## src/rtl/stump_uart_tx.sv

```systemverilog
// stump_uart_tx: memory-mapped 8N1 serial transmitter on the Stump data bus.
// TXDATA at BASE_ADDR pushes a byte into a small FIFO; STATUS at BASE_ADDR+1
// reports FIFO/transmitter state and clears the sticky overflow flag.
module stump_uart_tx #(
  parameter logic [15:0] BASE_ADDR  = 16'hFF00,
  parameter int          FIFO_DEPTH = 4,
  parameter int          BAUD_DIV   = 16
) (
  input  logic        clk,
  input  logic        rst,
  input  logic [15:0] address,
  input  logic [15:0] data_out,
  input  logic        mem_wen,
  input  logic        mem_ren,
  output logic [15:0] rd_data,
  output logic        hit,
  output logic        txd,
  output logic        tx_busy
);
  localparam int PW = (FIFO_DEPTH > 1) ? $clog2(FIFO_DEPTH) : 1;
  localparam int CW = $clog2(FIFO_DEPTH + 1);
  localparam int BW = (BAUD_DIV > 1) ? $clog2(BAUD_DIV) : 1;

  typedef enum logic [1:0] {IDLE, START, DATA, STOP} state_t;

  state_t          state, state_nx;
  logic [7:0]      mem [FIFO_DEPTH];
  logic [PW-1:0]   wr_ptr, rd_ptr;
  logic [CW-1:0]   count;
  logic            overflow;
  logic [BW-1:0]   baud_cnt, cnt_nx;
  logic [2:0]      bit_idx, idx_nx;
  logic [7:0]      shifter, sh_nx;
  logic            txd_q, txd_nx;
  logic            pop;

  // Bus decode
  logic sel_data, sel_stat, full, empty, push, accept, ovf_set, ovf_clr, cnt_end;
  assign sel_data = (address == BASE_ADDR);
  assign sel_stat = (address == BASE_ADDR + 16'd1);
  assign full     = (count == CW'(FIFO_DEPTH));
  assign empty    = (count == '0);
  assign push     = mem_wen && sel_data;
  // A pop on the same edge frees a slot, so a push into a full FIFO still lands
  assign accept   = push && (!full || pop);
  assign ovf_set  = push && full && !pop;
  assign ovf_clr  = mem_wen && sel_stat && data_out[3];
  assign cnt_end  = (baud_cnt == BW'(BAUD_DIV - 1));

  assign hit     = (mem_ren || mem_wen) && (sel_data || sel_stat);
  assign rd_data = (mem_ren && sel_stat) ?
                   {8'h00, 4'(count), overflow, (state != IDLE), empty, full} : 16'h0000;
  assign txd     = txd_q;
  assign tx_busy = (state != IDLE) || !empty;

  // FIFO storage; contents need no reset since count gates every read
  always_ff @(posedge clk) begin
    if (accept) mem[wr_ptr] <= data_out[7:0];
  end

  // FIFO pointers, occupancy and sticky overflow (set beats clear)
  always_ff @(posedge clk or posedge rst) begin
    if (rst) begin
      wr_ptr   <= '0;
      rd_ptr   <= '0;
      count    <= '0;
      overflow <= 1'b0;
    end else begin
      if (accept) wr_ptr <= wr_ptr + PW'(1);
      if (pop)    rd_ptr <= rd_ptr + PW'(1);
      if (accept && !pop)      count <= count + CW'(1);
      else if (!accept && pop) count <= count - CW'(1);
      if (ovf_set)      overflow <= 1'b1;
      else if (ovf_clr) overflow <= 1'b0;
    end
  end

  // FSM state register and serial datapath
  always_ff @(posedge clk or posedge rst) begin
    if (rst) begin
      state    <= IDLE;
      baud_cnt <= '0;
      bit_idx  <= '0;
      shifter  <= '0;
      txd_q    <= 1'b1;
    end else begin
      state    <= state_nx;
      baud_cnt <= cnt_nx;
      bit_idx  <= idx_nx;
      shifter  <= sh_nx;
      txd_q    <= txd_nx;
    end
  end

  // Next-state, pop and next txd; txd is loaded only on slot boundaries
  always_comb begin
    state_nx = state;
    pop      = 1'b0;
    txd_nx   = txd_q;
    idx_nx   = bit_idx;
    sh_nx    = shifter;
    cnt_nx   = (state == IDLE || cnt_end) ? '0 : baud_cnt + BW'(1);
    case (state)
      IDLE: begin
        txd_nx = 1'b1;
        if (!empty) begin
          pop      = 1'b1;
          sh_nx    = mem[rd_ptr];
          state_nx = START;
          txd_nx   = 1'b0;
        end
      end
      START: if (cnt_end) begin
        state_nx = DATA;
        idx_nx   = 3'd0;
        txd_nx   = shifter[0];
      end
      DATA: if (cnt_end) begin
        sh_nx  = {1'b0, shifter[7:1]};
        idx_nx = bit_idx + 3'd1;
        if (bit_idx == 3'd7) begin
          state_nx = STOP;
          txd_nx   = 1'b1;
        end else begin
          txd_nx = shifter[1];
        end
      end
      STOP: if (cnt_end) begin
        // Back-to-back frames: reload straight into START with no idle slot
        if (!empty) begin
          pop      = 1'b1;
          sh_nx    = mem[rd_ptr];
          state_nx = START;
          txd_nx   = 1'b0;
        end else begin
          state_nx = IDLE;
          txd_nx   = 1'b1;
        end
      end
      default: state_nx = IDLE;
    endcase
  end
endmodule
```

## config.mk

```make
export PLATFORM = asap7
export DESIGN_NAME = stump_uart_tx
export DESIGN_NICKNAME = d
export VERILOG_FILES = /design/src/rtl/stump_uart_tx.sv
export SDC_FILE = /design/constraint.sdc
export NUM_CORES = 1
export LEC_CHECK = 0
export BUFFER_PORTS_ARGS = -buffer_cell BUFx3_ASAP7_75t_R
export CORE_ASPECT_RATIO = 0.7
export CORE_MARGIN = 2.5
export CORE_UTILIZATION = 57
export CORNER = BC
export CTS_BUF_LIST = BUFx8_ASAP7_75t_R BUFx16f_ASAP7_75t_R
export CTS_CLUSTER_SIZE = 20
export DETAILED_ROUTE_END_ITERATION = 10
export GPL_TIMING_DRIVEN = 0
export MAX_ROUTING_LAYER = M5
export PLACE_DENSITY_LB_ADDON = 0.3
export SLEW_MARGIN = 25
export SYNTH_ARGS = -nofsm -noshare
export SYNTH_HDL_FRONTEND = slang
export SYNTH_SLANG_ARGS = --single-unit
```

## constraint.sdc

```tcl
# times in ps, capacitances in fF
create_clock -name clk -period 250 [get_ports clk]
set_clock_uncertainty 5 [all_clocks]
set_input_delay 25 -clock clk [delete_from_list [all_inputs] [get_ports clk]]
set_output_delay 25 -clock clk [all_outputs]
set_load 1 [all_outputs]
```

==> results.yml, run 1 <==
clock_network:
  cts.path.max_buffers: 2
  worstSkewPairLatency_ps: 41
  htree_levels: 3
  cts.repair.resized: 0
  cts_root_buf: "BUFx8"
  cts.clk_slew.worst_paths_ps: 12
  cts_tree: "built"
  cts.sinks: 58
  cts_buffers: 9
job:
  cap_violations: 0
drt:
  wl_per_cell_um: 1.76
  drt_iter0_drc: 56
  drc_errors: 0
  routed_wl_um: 892
  via_per_inst: 6.44
  first_pass_iters: 3
  antenna_left: 0
  num_vias: 3266
grt:
  grt_use_total: 0.0711
  grt_start_max_net_pins: 27
  grt_first_pass_wirelength_um: 1430
  overflow: 0
  grt_pass1_vias: 3038
power:
  vdd_ir_drop_max_mv: 5.58
  total_leakage_power_nw: 39.9
  powerDensity_nw_per_um2: 13800
sta:
  max_freq_ghz: 4.08
  setup_viol: 0
  timing.hold.ws_ps: 5.40
  min_period_over_period: 0.981
  drv_slew: 0
  min_period_ps: 245
  fin_ws_ps: 4.72
  tns_ps: 0
  slew_headroom: 0.482
  hold_violations: 0
  rsz0062_at_grt: "no"
  tightest_slew_ps: 166
layout:
  drive_gt1_frac: 0.377
  diodes: 0
  area_delta_synth_final_pct: 22.2
  stdcell_count: 507
  nNetsFinal: 484
placed_design:
  hpwl_um: 668
  place.gp.congestion: 0.578
  port_buffers: 37
  pre_cts_slack_ps: 0.375
  dp.cells: 477
yosys:
  synthTopCellsByArea: "DFFASRHQNx1 (21%), DFFHQNx1 (20%), NAND2x1 (8.3%), AO21x1 (6.4%), OA21x2 (6.4%)"
  synth-main-ff-cell: "DFFHQNx1"
  synthCells: 353
  synth_top_cell_by_area: "DFFASRHQNx1"
  synth_seq_area_share: 0.414
  synth_seq_cells: 58
  synth_cell_types: 33
  async_reset_ff_frac: 0.448
  netlist_area_um2: 46.4
  yosys.area.top_type_share: 0.213
  yosys_warnings: 1
  avgSynthCellArea_um2: 0.131
  synth_common_cells: "NAND2x1 (44), AO21x1 (34), INVx1 (33)"
  yosysMostFrequentCell: "NAND2x1"
worst_setup_path:
  cp_max_fo: 10
  required_ps: 277
  crit_type: "register to register"
  critPathCaptureType: "register"
  crit_arrival_ps: 273
  reg2reg_depth: 9
  start_kind: "register"
floorplan:
  core-area_um2: 77.9
  die_h_um: 12.5
  num_rows: 27
  die_w_um: 15.8
  num_io_pins: 55
  die_area_um2: 198
  start_util: 0.595
hold_path:
  hold_path.class: "input pin to register"
  holdPathStages: 3
outcome:
  status: "finished, final reports clean"
==> logic make-up after synthesis <==
logic type,synth area share
and+or+nand+nor,0.251
AOI/OAI and AO/OA,0.217
xor gates and xnor gates,0.0242
buffers and inverters,0.0921
other,0.00189
DFF,0.414
==> worst max-delay path, stage by stage, from the launching register on <==
cell and delay [ps]:
DFFASRHQNx1 50, OR4x1 32, BUFx6f 16, OR2x6 21
AND2x4 16, OR5x1 33, BUFx6f 18, BUFx12f 16
NAND2x2 8, OA21x2 16
==> state kept, by name, indices dropped and copies added, names as in the netlist <==
register  cells
bit_idx       3
overflow      1
baud_cnt      4
mem          32
shifter       8
rd_ptr        2
state         2
count         3
txd           1
wr_ptr        2
==> cells in the final DEF, fill, tap and decap left out, drive strengths merged, types with 3 or more instances in the layout <==
| cell type | instances |
|---|---|
| BUF | 92 |
| NAND2 | 45 |
| INV | 37 |
| AO21 | 34 |
| DFFHQN | 32 |
| OA21 | 29 |
| NOR2 | 28 |
| DFFASRHQN | 26 |
| TIEHI | 26 |
| OA211 | 18 |
| AND2 | 16 |
| AOI21 | 9 |
| TIELO | 9 |
| AND3 | 8 |
| AND4 | 8 |
| OR3 | 7 |
| XNOR2 | 6 |
| OR4 | 5 |
| OAI21 | 4 |
| OR2 | 4 |
| AO22 | 3 |
| OR5 | 3 |
==> timing repair <==
action	in CTS	in global routing
hold buffers	9	0
setup buffers	0	5
endpoints found under the setup margin	0	5
hold endpoints to repair	33	0
==> layer usage <==
metal,global-route usage,wire (µm)
M3,0.0999,394
M5,0.0131,22
M4,0.0402,134
M6,-,0
M7,-,0
M2,0.116,340
==> metrics by stage <==
stage	cell area [µm²]	utilization	total power, mW
after floorplan	47.8	-	0.325
after global placement	52.6	0.675	0.344
after detailed placement	52.6	0.675	0.345
after CTS	56.2	0.721	0.786
after global routing	56.7	0.727	0.800
final	56.7	0.727	0.784
==> where the power goes <==
group	internal [mW]	switching (mW)	leakage [nW]	total (mW)
Combinational	0.0174	0.0191	30.3	0.0366
Sequential	0.302	0.0000394	6.94	0.303
Clock	0.282	0.163	2.66	0.444
==> cell type report <==
| type | count | area [µm²] |
|---|---|---|
| Multi-Input combinational cell | 231 | 22.8 |
| Fill cell | 396 | 21.3 |
| Sequential cell | 58 | 19.2 |
| Timing Repair Buffer | 51 | 4.33 |
| Buffer | 29 | 2.83 |
| Clock buffer | 12 | 2.54 |
| Tap cell | 54 | 1.57 |
| Tie cell | 35 | 1.53 |
| Inverter | 33 | 1.44 |
| Clock inverter | 4 | 0.394 |
==> path summary, 6_finish.rpt <==
kind | slack, ps | end | start
worst max-delay path | 5 | mem[3][6]$_DFFE_PP_ | baud_cnt[2]$_DFF_PP0_
worst min-delay path | 5 | overflow$_DFFE_PP0P_ | mem_wen
worst max register to register | 5 | mem[3][6]$_DFFE_PP_ | baud_cnt[2]$_DFF_PP0_
worst min register to register | 40 | mem[2][1]$_DFFE_PP_ | mem[2][1]$_DFFE_PP_
max in group asynchronous | 161 | txd$_DFFE_PP1P_ | rst
min in group asynchronous | 18 | count[2]$_DFFE_PP0P_ | rst
Power figures use the tool's default switching activity.
==> run 2, diff against run 1 <==
Settings changed: ABC_CLOCK_PERIOD_IN_PS from default to 240, SETUP_SLACK_MARGIN from default to 2.0.
Clock period 250 ps to 240 ps, I/O delays scaled along.
==> run 2 against run 1 <==
Net effect:
- worst hold slack lost 0.42 ps
- routed wire length grew 1.8%
- sequential power grew 4%
- power grew 4.6%
- clock power grew 5.0%
- highest routed layer unchanged
==> results.yml, run 2 (synthesis gave the netlist of run 1 again) <==
placed_design:
  hpwl_um: 685
  place.gp.congestion: 0.575
  port_buffers: 37
  pre_cts_slack_ps: -10.1
drt:
  routed_wl_um: 908
  via_per_inst: 6.45
  wl_per_cell_um: 1.77
  dr_wl_m3_um: 410
  wl_m4_um: 131
  first_pass_iters: 2
  num_vias: 3304
  antenna_left: 0
  drt-m2-wl_um: 340
  drc_errors: 0
  drt_iter0_drc: 61
power:
  vdd_ir_drop_max_mv: 7.29
  powerDensity_nw_per_um2: 14300
  total_leakage_power_nw: 41.0
  swShare: 0.235
  p_clk_frac: 0.569
  power.net_switching_mw: 0.193
  pwr-share-comb: 0.047
  p_seq_frac: 0.385
  p_int_mw: 0.627
grt:
  grt_use_total: 0.0732
  grt_first_pass_wirelength_um: 1480
  grt_start_max_net_pins: 27
  overflow: 0
  grt_pass1_vias: 3151
sta:
  min_period_ps: 235
  tightest_slew_ps: 166
  max_freq_ghz: 4.25
  hold_violations: 0
  min_period_over_period: 0.980
  fin_ws_ps: 4.90
  setup_viol: 0
  timing.hold.ws_ps: 4.98
  rsz0062_at_grt: "no"
  drv_slew: 0
  slew_headroom: 0.483
hold_path:
  hold_path.class: "input pin to register"
layout:
  reg_top3: "mem: 32 flops, shifter: 8 flops, baud_cnt: 4 flops"
  layout_commonest_cell: "BUFx3"
  diodes: 0
  area_delta_synth_final_pct: 23.5
  top_register: "mem"
  final_cell_mix: "BUFx3 (49), NAND2x1 (43), AO21x1 (34), INVx1 (33), DFFHQNx1 (32)"
  largest_reg_flops: 32
  drive_gt1_frac: 0.386
  fillCellCount: 384
  nNetsFinal: 489
floorplan:
  die_area_um2: 198
  num_io_pins: 55
  core-area_um2: 77.9
  num_rows: 27
  start_util: 0.595
  die_h_um: 12.5
  die_w_um: 15.8
worst_setup_path:
  crit_start: "baud_cnt[3]$_DFF_PP0_"
  cp_max_fo: 10
  reg2reg_depth: 9
  required_ps: 268
  reg2reg_setup_slack_ps: 5
  r2r-start: "baud_cnt[3]$_DFF_PP0_"
  worstSetupEndpoint: "mem[2][6]$_DFFE_PP_"
  regToRegEndpoint: "mem[2][6]$_DFFE_PP_"
  crit_type: "register to register"
  critPathCaptureType: "register"
  start_kind: "register"
  crit_arrival_ps: 263
clock_network:
  worstSkewPairLatency_ps: 41
  cts.path.max_buffers: 2
  cts_root_buf: "BUFx8"
  htree_levels: 3
  cts.clk_slew.worst_paths_ps: 12
  cts_buffers: 9
  cts_tree: "built"
  cts.sinks: 58
outcome:
  status: "finished, final reports clean"
job:
  cap_violations: 0
[run 2: changes by cell type in the layout (fill, tap and decap cells not counted), sizes merged]
cell,before,now
BUF,92,97
[run 2: worst min path at each step]
stage                 from  depth (start not counted)                    to
3_5_place_dp   data_out[4]                          2   mem[0][4]$_DFFE_PP_
3_3_place_gp   data_out[6]                          2   mem[0][6]$_DFFE_PP_
6_report       data_out[4]                          3   mem[0][4]$_DFFE_PP_
2_1_floorplan  data_out[6]                          1   mem[0][6]$_DFFE_PP_
5_1_grt        data_out[4]                          3   mem[0][4]$_DFFE_PP_
4_1_cts            mem_wen                          3  overflow$_DFFE_PP0P_
[run 2: final cells by class]
class	instances	area (µm²)	area share
clock buffers	12	2.54	0.0443
inverters	33	1.44	0.0252
clock inverters	4	0.394	0.00688
repair buffers	57	4.97	0.0868
tie cells	35	1.53	0.0267
well taps	54	1.57	0.0275
plain buffers	28	2.73	0.0476
multi-input cells	231	22.9	0.400
flip-flops and latches	58	19.2	0.335
[run 2: power groups by stage]
stage | logic (mW) | clock network, mW | registers, mW
after global routing | 0.0407 | 0.478 | 0.315
after detailed placement | 0.0344 | 0 | 0.325
after global placement | 0.0340 | 0 | 0.325
after CTS | 0.0376 | 0.466 | 0.315
final | 0.0382 | 0.466 | 0.315
after floorplan | 0.0142 | 0 | 0.325
[run 2: critical path, stage by stage (launching register included)]
cell and delay, ps:
DFFASRHQNx1 44, OR4x1 31, BUFx6f 17, OR2x6 21, AND2x4 16, OR5x1 34, BUFx6f 17, BUFx12f 15
NAND2x1 8, OA21x2 16
[run 2: what timing repair did]
action / 4_1_cts / 5_1_grt
hold buffers: 9 / 0
resized for setup: 0 / 2
endpoints found under the hold margin: 33 / 0
setup buffers: 4 / 7
endpoints found under the setup margin: 7 / 7
[run 2: per-stage QoR]
stage	TNS [ps]	cell area, µm²	util	cells	power (mW)
after floorplan	0	47.8	-	386	0.339
after global placement	-45.2	52.6	0.675	477	0.359
after detailed placement	-49.7	52.6	0.675	477	0.359
after CTS	0	56.6	0.726	506	0.819
after global routing	0	57.3	0.735	512	0.834
final	0	57.3	0.735	512	0.819
[run 2: metal layers]
metal,part of all wire,global-route usage
M7,0,-
M6,0,-
M5,0.028,0.0115
M4,0.14,0.0424
M3,0.45,0.105
M2,0.37,0.118
==> run 3, diff against run 2 <==
Settings changed: CTS_CLUSTER_DIAMETER from default to 30, PLACE_DENSITY from default to 0.77, PLACE_DENSITY_LB_ADDON 0.3 to default.
==> run 3 against run 2 <==
Net effect:
- power fell by 11%
- cell area fell by 0.92%
- critical path depth did not move
- register-to-register slack barely moved
- sequential cell count did not move
- core utilization fell by 0.67 points
- first-iteration DRC count did not move
- clock-buffer cell count fell by 2
- via count rose by 2.1%
- die area did not move
==> results.yml, run 3 (synthesis gave the netlist of run 1 again) <==
layout:
  stdcell_area_um2: 56.7
  largest_reg_flops: 32
  nNetsFinal: 489
  utilization: 0.728
  reg_top3: "mem: 32 flops, shifter: 8 flops, baud_cnt: 4 flops"
  stdcell_count: 512
  top_register: "mem"
  layout_commonest_cell: "BUFx3"
  area_delta_synth_final_pct: 22.3
  final_cell_mix: "BUFx3 (47), NAND2x1 (43), INVx1 (34), AO21x1 (34), DFFHQNx1 (32)"
  diodes: 0
  drive_gt1_frac: 0.384
drt:
  via_per_inst: 6.59
  wl_per_cell_um: 1.79
  antenna_left: 0
  routed_wl_um: 919
  num_vias: 3374
  drt_iter0_drc: 61
  drc_errors: 0
  first_pass_iters: 2
sta:
  tightest_slew_ps: 164
  drv_slew: 0
  hold_violations: 0
  rsz0062_at_grt: "no"
  min_period_over_period: 0.975
  setup_viol: 0
  fin_ws_ps: 6.01
  tns_ps: 0
  max_freq_ghz: 4.27
  min_period_ps: 234
  timing.hold.ws_ps: 5.51
  slew_headroom: 0.487
outcome:
  status: "finished, final reports clean"
job:
  cap_violations: 0
placed_design:
  place.gp.congestion: 0.598
  hpwl_um: 689
  pre_cts_slack_ps: -9.95
  place_area_um2: 52.6
  port_buffers: 37
  dp.cells: 477
floorplan:
  die_area_um2: 198
  num_rows: 27
  num_io_pins: 55
  start_util: 0.595
  die_w_um: 15.8
  die_h_um: 12.5
  core-area_um2: 77.9
power:
  p_clk_frac: 0.517
  power.total_mw: 0.732
  total_leakage_power_nw: 40.5
  vdd_ir_drop_max_mv: 5.23
  power.net_switching_mw: 0.178
  swShare: 0.244
  p_seq_frac: 0.431
  p_int_mw: 0.553
  powerDensity_nw_per_um2: 12900
  pwr-share-comb: 0.052
worst_setup_path:
  crit_arrival_ps: 261
  cp_max_fo: 10
  required_ps: 267
  crit_type: "register to register"
  start_kind: "register"
  critPathCaptureType: "register"
  reg2reg_depth: 9
grt:
  grt_first_pass_wirelength_um: 1460
  grt_pass1_vias: 2985
  overflow: 0
  grt_use_total: 0.0729
  grt_start_max_net_pins: 27
clock_network:
  cts.clk_slew.worst_paths_ps: 11
  cts_root_buf: "BUFx8"
  cts_tree: "built"
  cts.sinks: 58
  worstSkewPairLatency_ps: 40
  cts_buffers: 9
  cts.path.max_buffers: 2
  htree_levels: 3
hold_path:
  holdPathStages: 3
  hold_path.class: "input pin to register"
## run 3: cell count changes in the layout (fill, tap and decap cells not counted)
cell,previous run,this run
BUFx16f,3,1
INVx6,1,0
BUFx3,49,47
INVx1,33,34
BUFx2,28,29
INVx3,1,3
BUFx6f,5,6
## run 3: area by class of cell
| type | count | area, µm² |
|---|---|---|
| well taps | 54 | 1.57 |
| flip-flops and latches | 58 | 19.2 |
| plain buffers | 28 | 2.71 |
| clock inverters | 6 | 0.467 |
| fillers | 412 | 21.2 |
| multi-input cells | 231 | 22.9 |
| repair buffers | 57 | 5.03 |
| clock buffers | 10 | 1.90 |
| tie cells | 35 | 1.53 |
| inverters | 33 | 1.44 |
## run 3: repair_timing
item	in CTS	in global routing
setup buffers	4	7
resized for setup	0	1
endpoints found under the hold margin	33	0
endpoints found under the setup margin	7	5
gates cloned	0	0
pin swaps	0	1
hold buffers	9	0
## run 3: per-layer routing
metal  GRT usage  up-vias  wire (µm)
M3        0.0956      181        406
M1             -     1336          -
M7             -        -          0
M6             -        0          0
M4        0.0350       38        117
M5        0.0208        0         37
M2         0.126     1819        357
## run 3: power groups by stage
stage / Combinational [mW] / Clock [mW] / Sequential (mW)
CTS: 0.0378 / 0.382 / 0.315
finish: 0.0382 / 0.378 / 0.315
floorplan: 0.0142 / 0 / 0.325
global placement: 0.0341 / 0 / 0.325
global route: 0.0409 / 0.393 / 0.315
detailed placement: 0.0344 / 0 / 0.325
## run 3: final timing paths
kind | startpoint | end | slack (ps)
min reg2reg | mem[2][4]$_DFFE_PP_ | mem[2][4]$_DFFE_PP_ | 39
min | mem_wen | overflow$_DFFE_PP0P_ | 6
max in group asynchronous | rst | txd$_DFFE_PP1P_ | 155
max | baud_cnt[2]$_DFF_PP0_ | mem[3][6]$_DFFE_PP_ | 6
max reg2reg | baud_cnt[2]$_DFF_PP0_ | mem[3][6]$_DFFE_PP_ | 6
min in group asynchronous | rst | overflow$_DFFE_PP0P_ | 17
## run 3: critical path, cell delays in order (launching register included)
cell         delay [ps]
DFFASRHQNx1          43
OR4x1                30
BUFx6f               17
OR2x6                21
AND2x4               16
OR5x1                33
BUFx6f               17
BUFx12f              14
NAND2x2               8
OA21x2               16
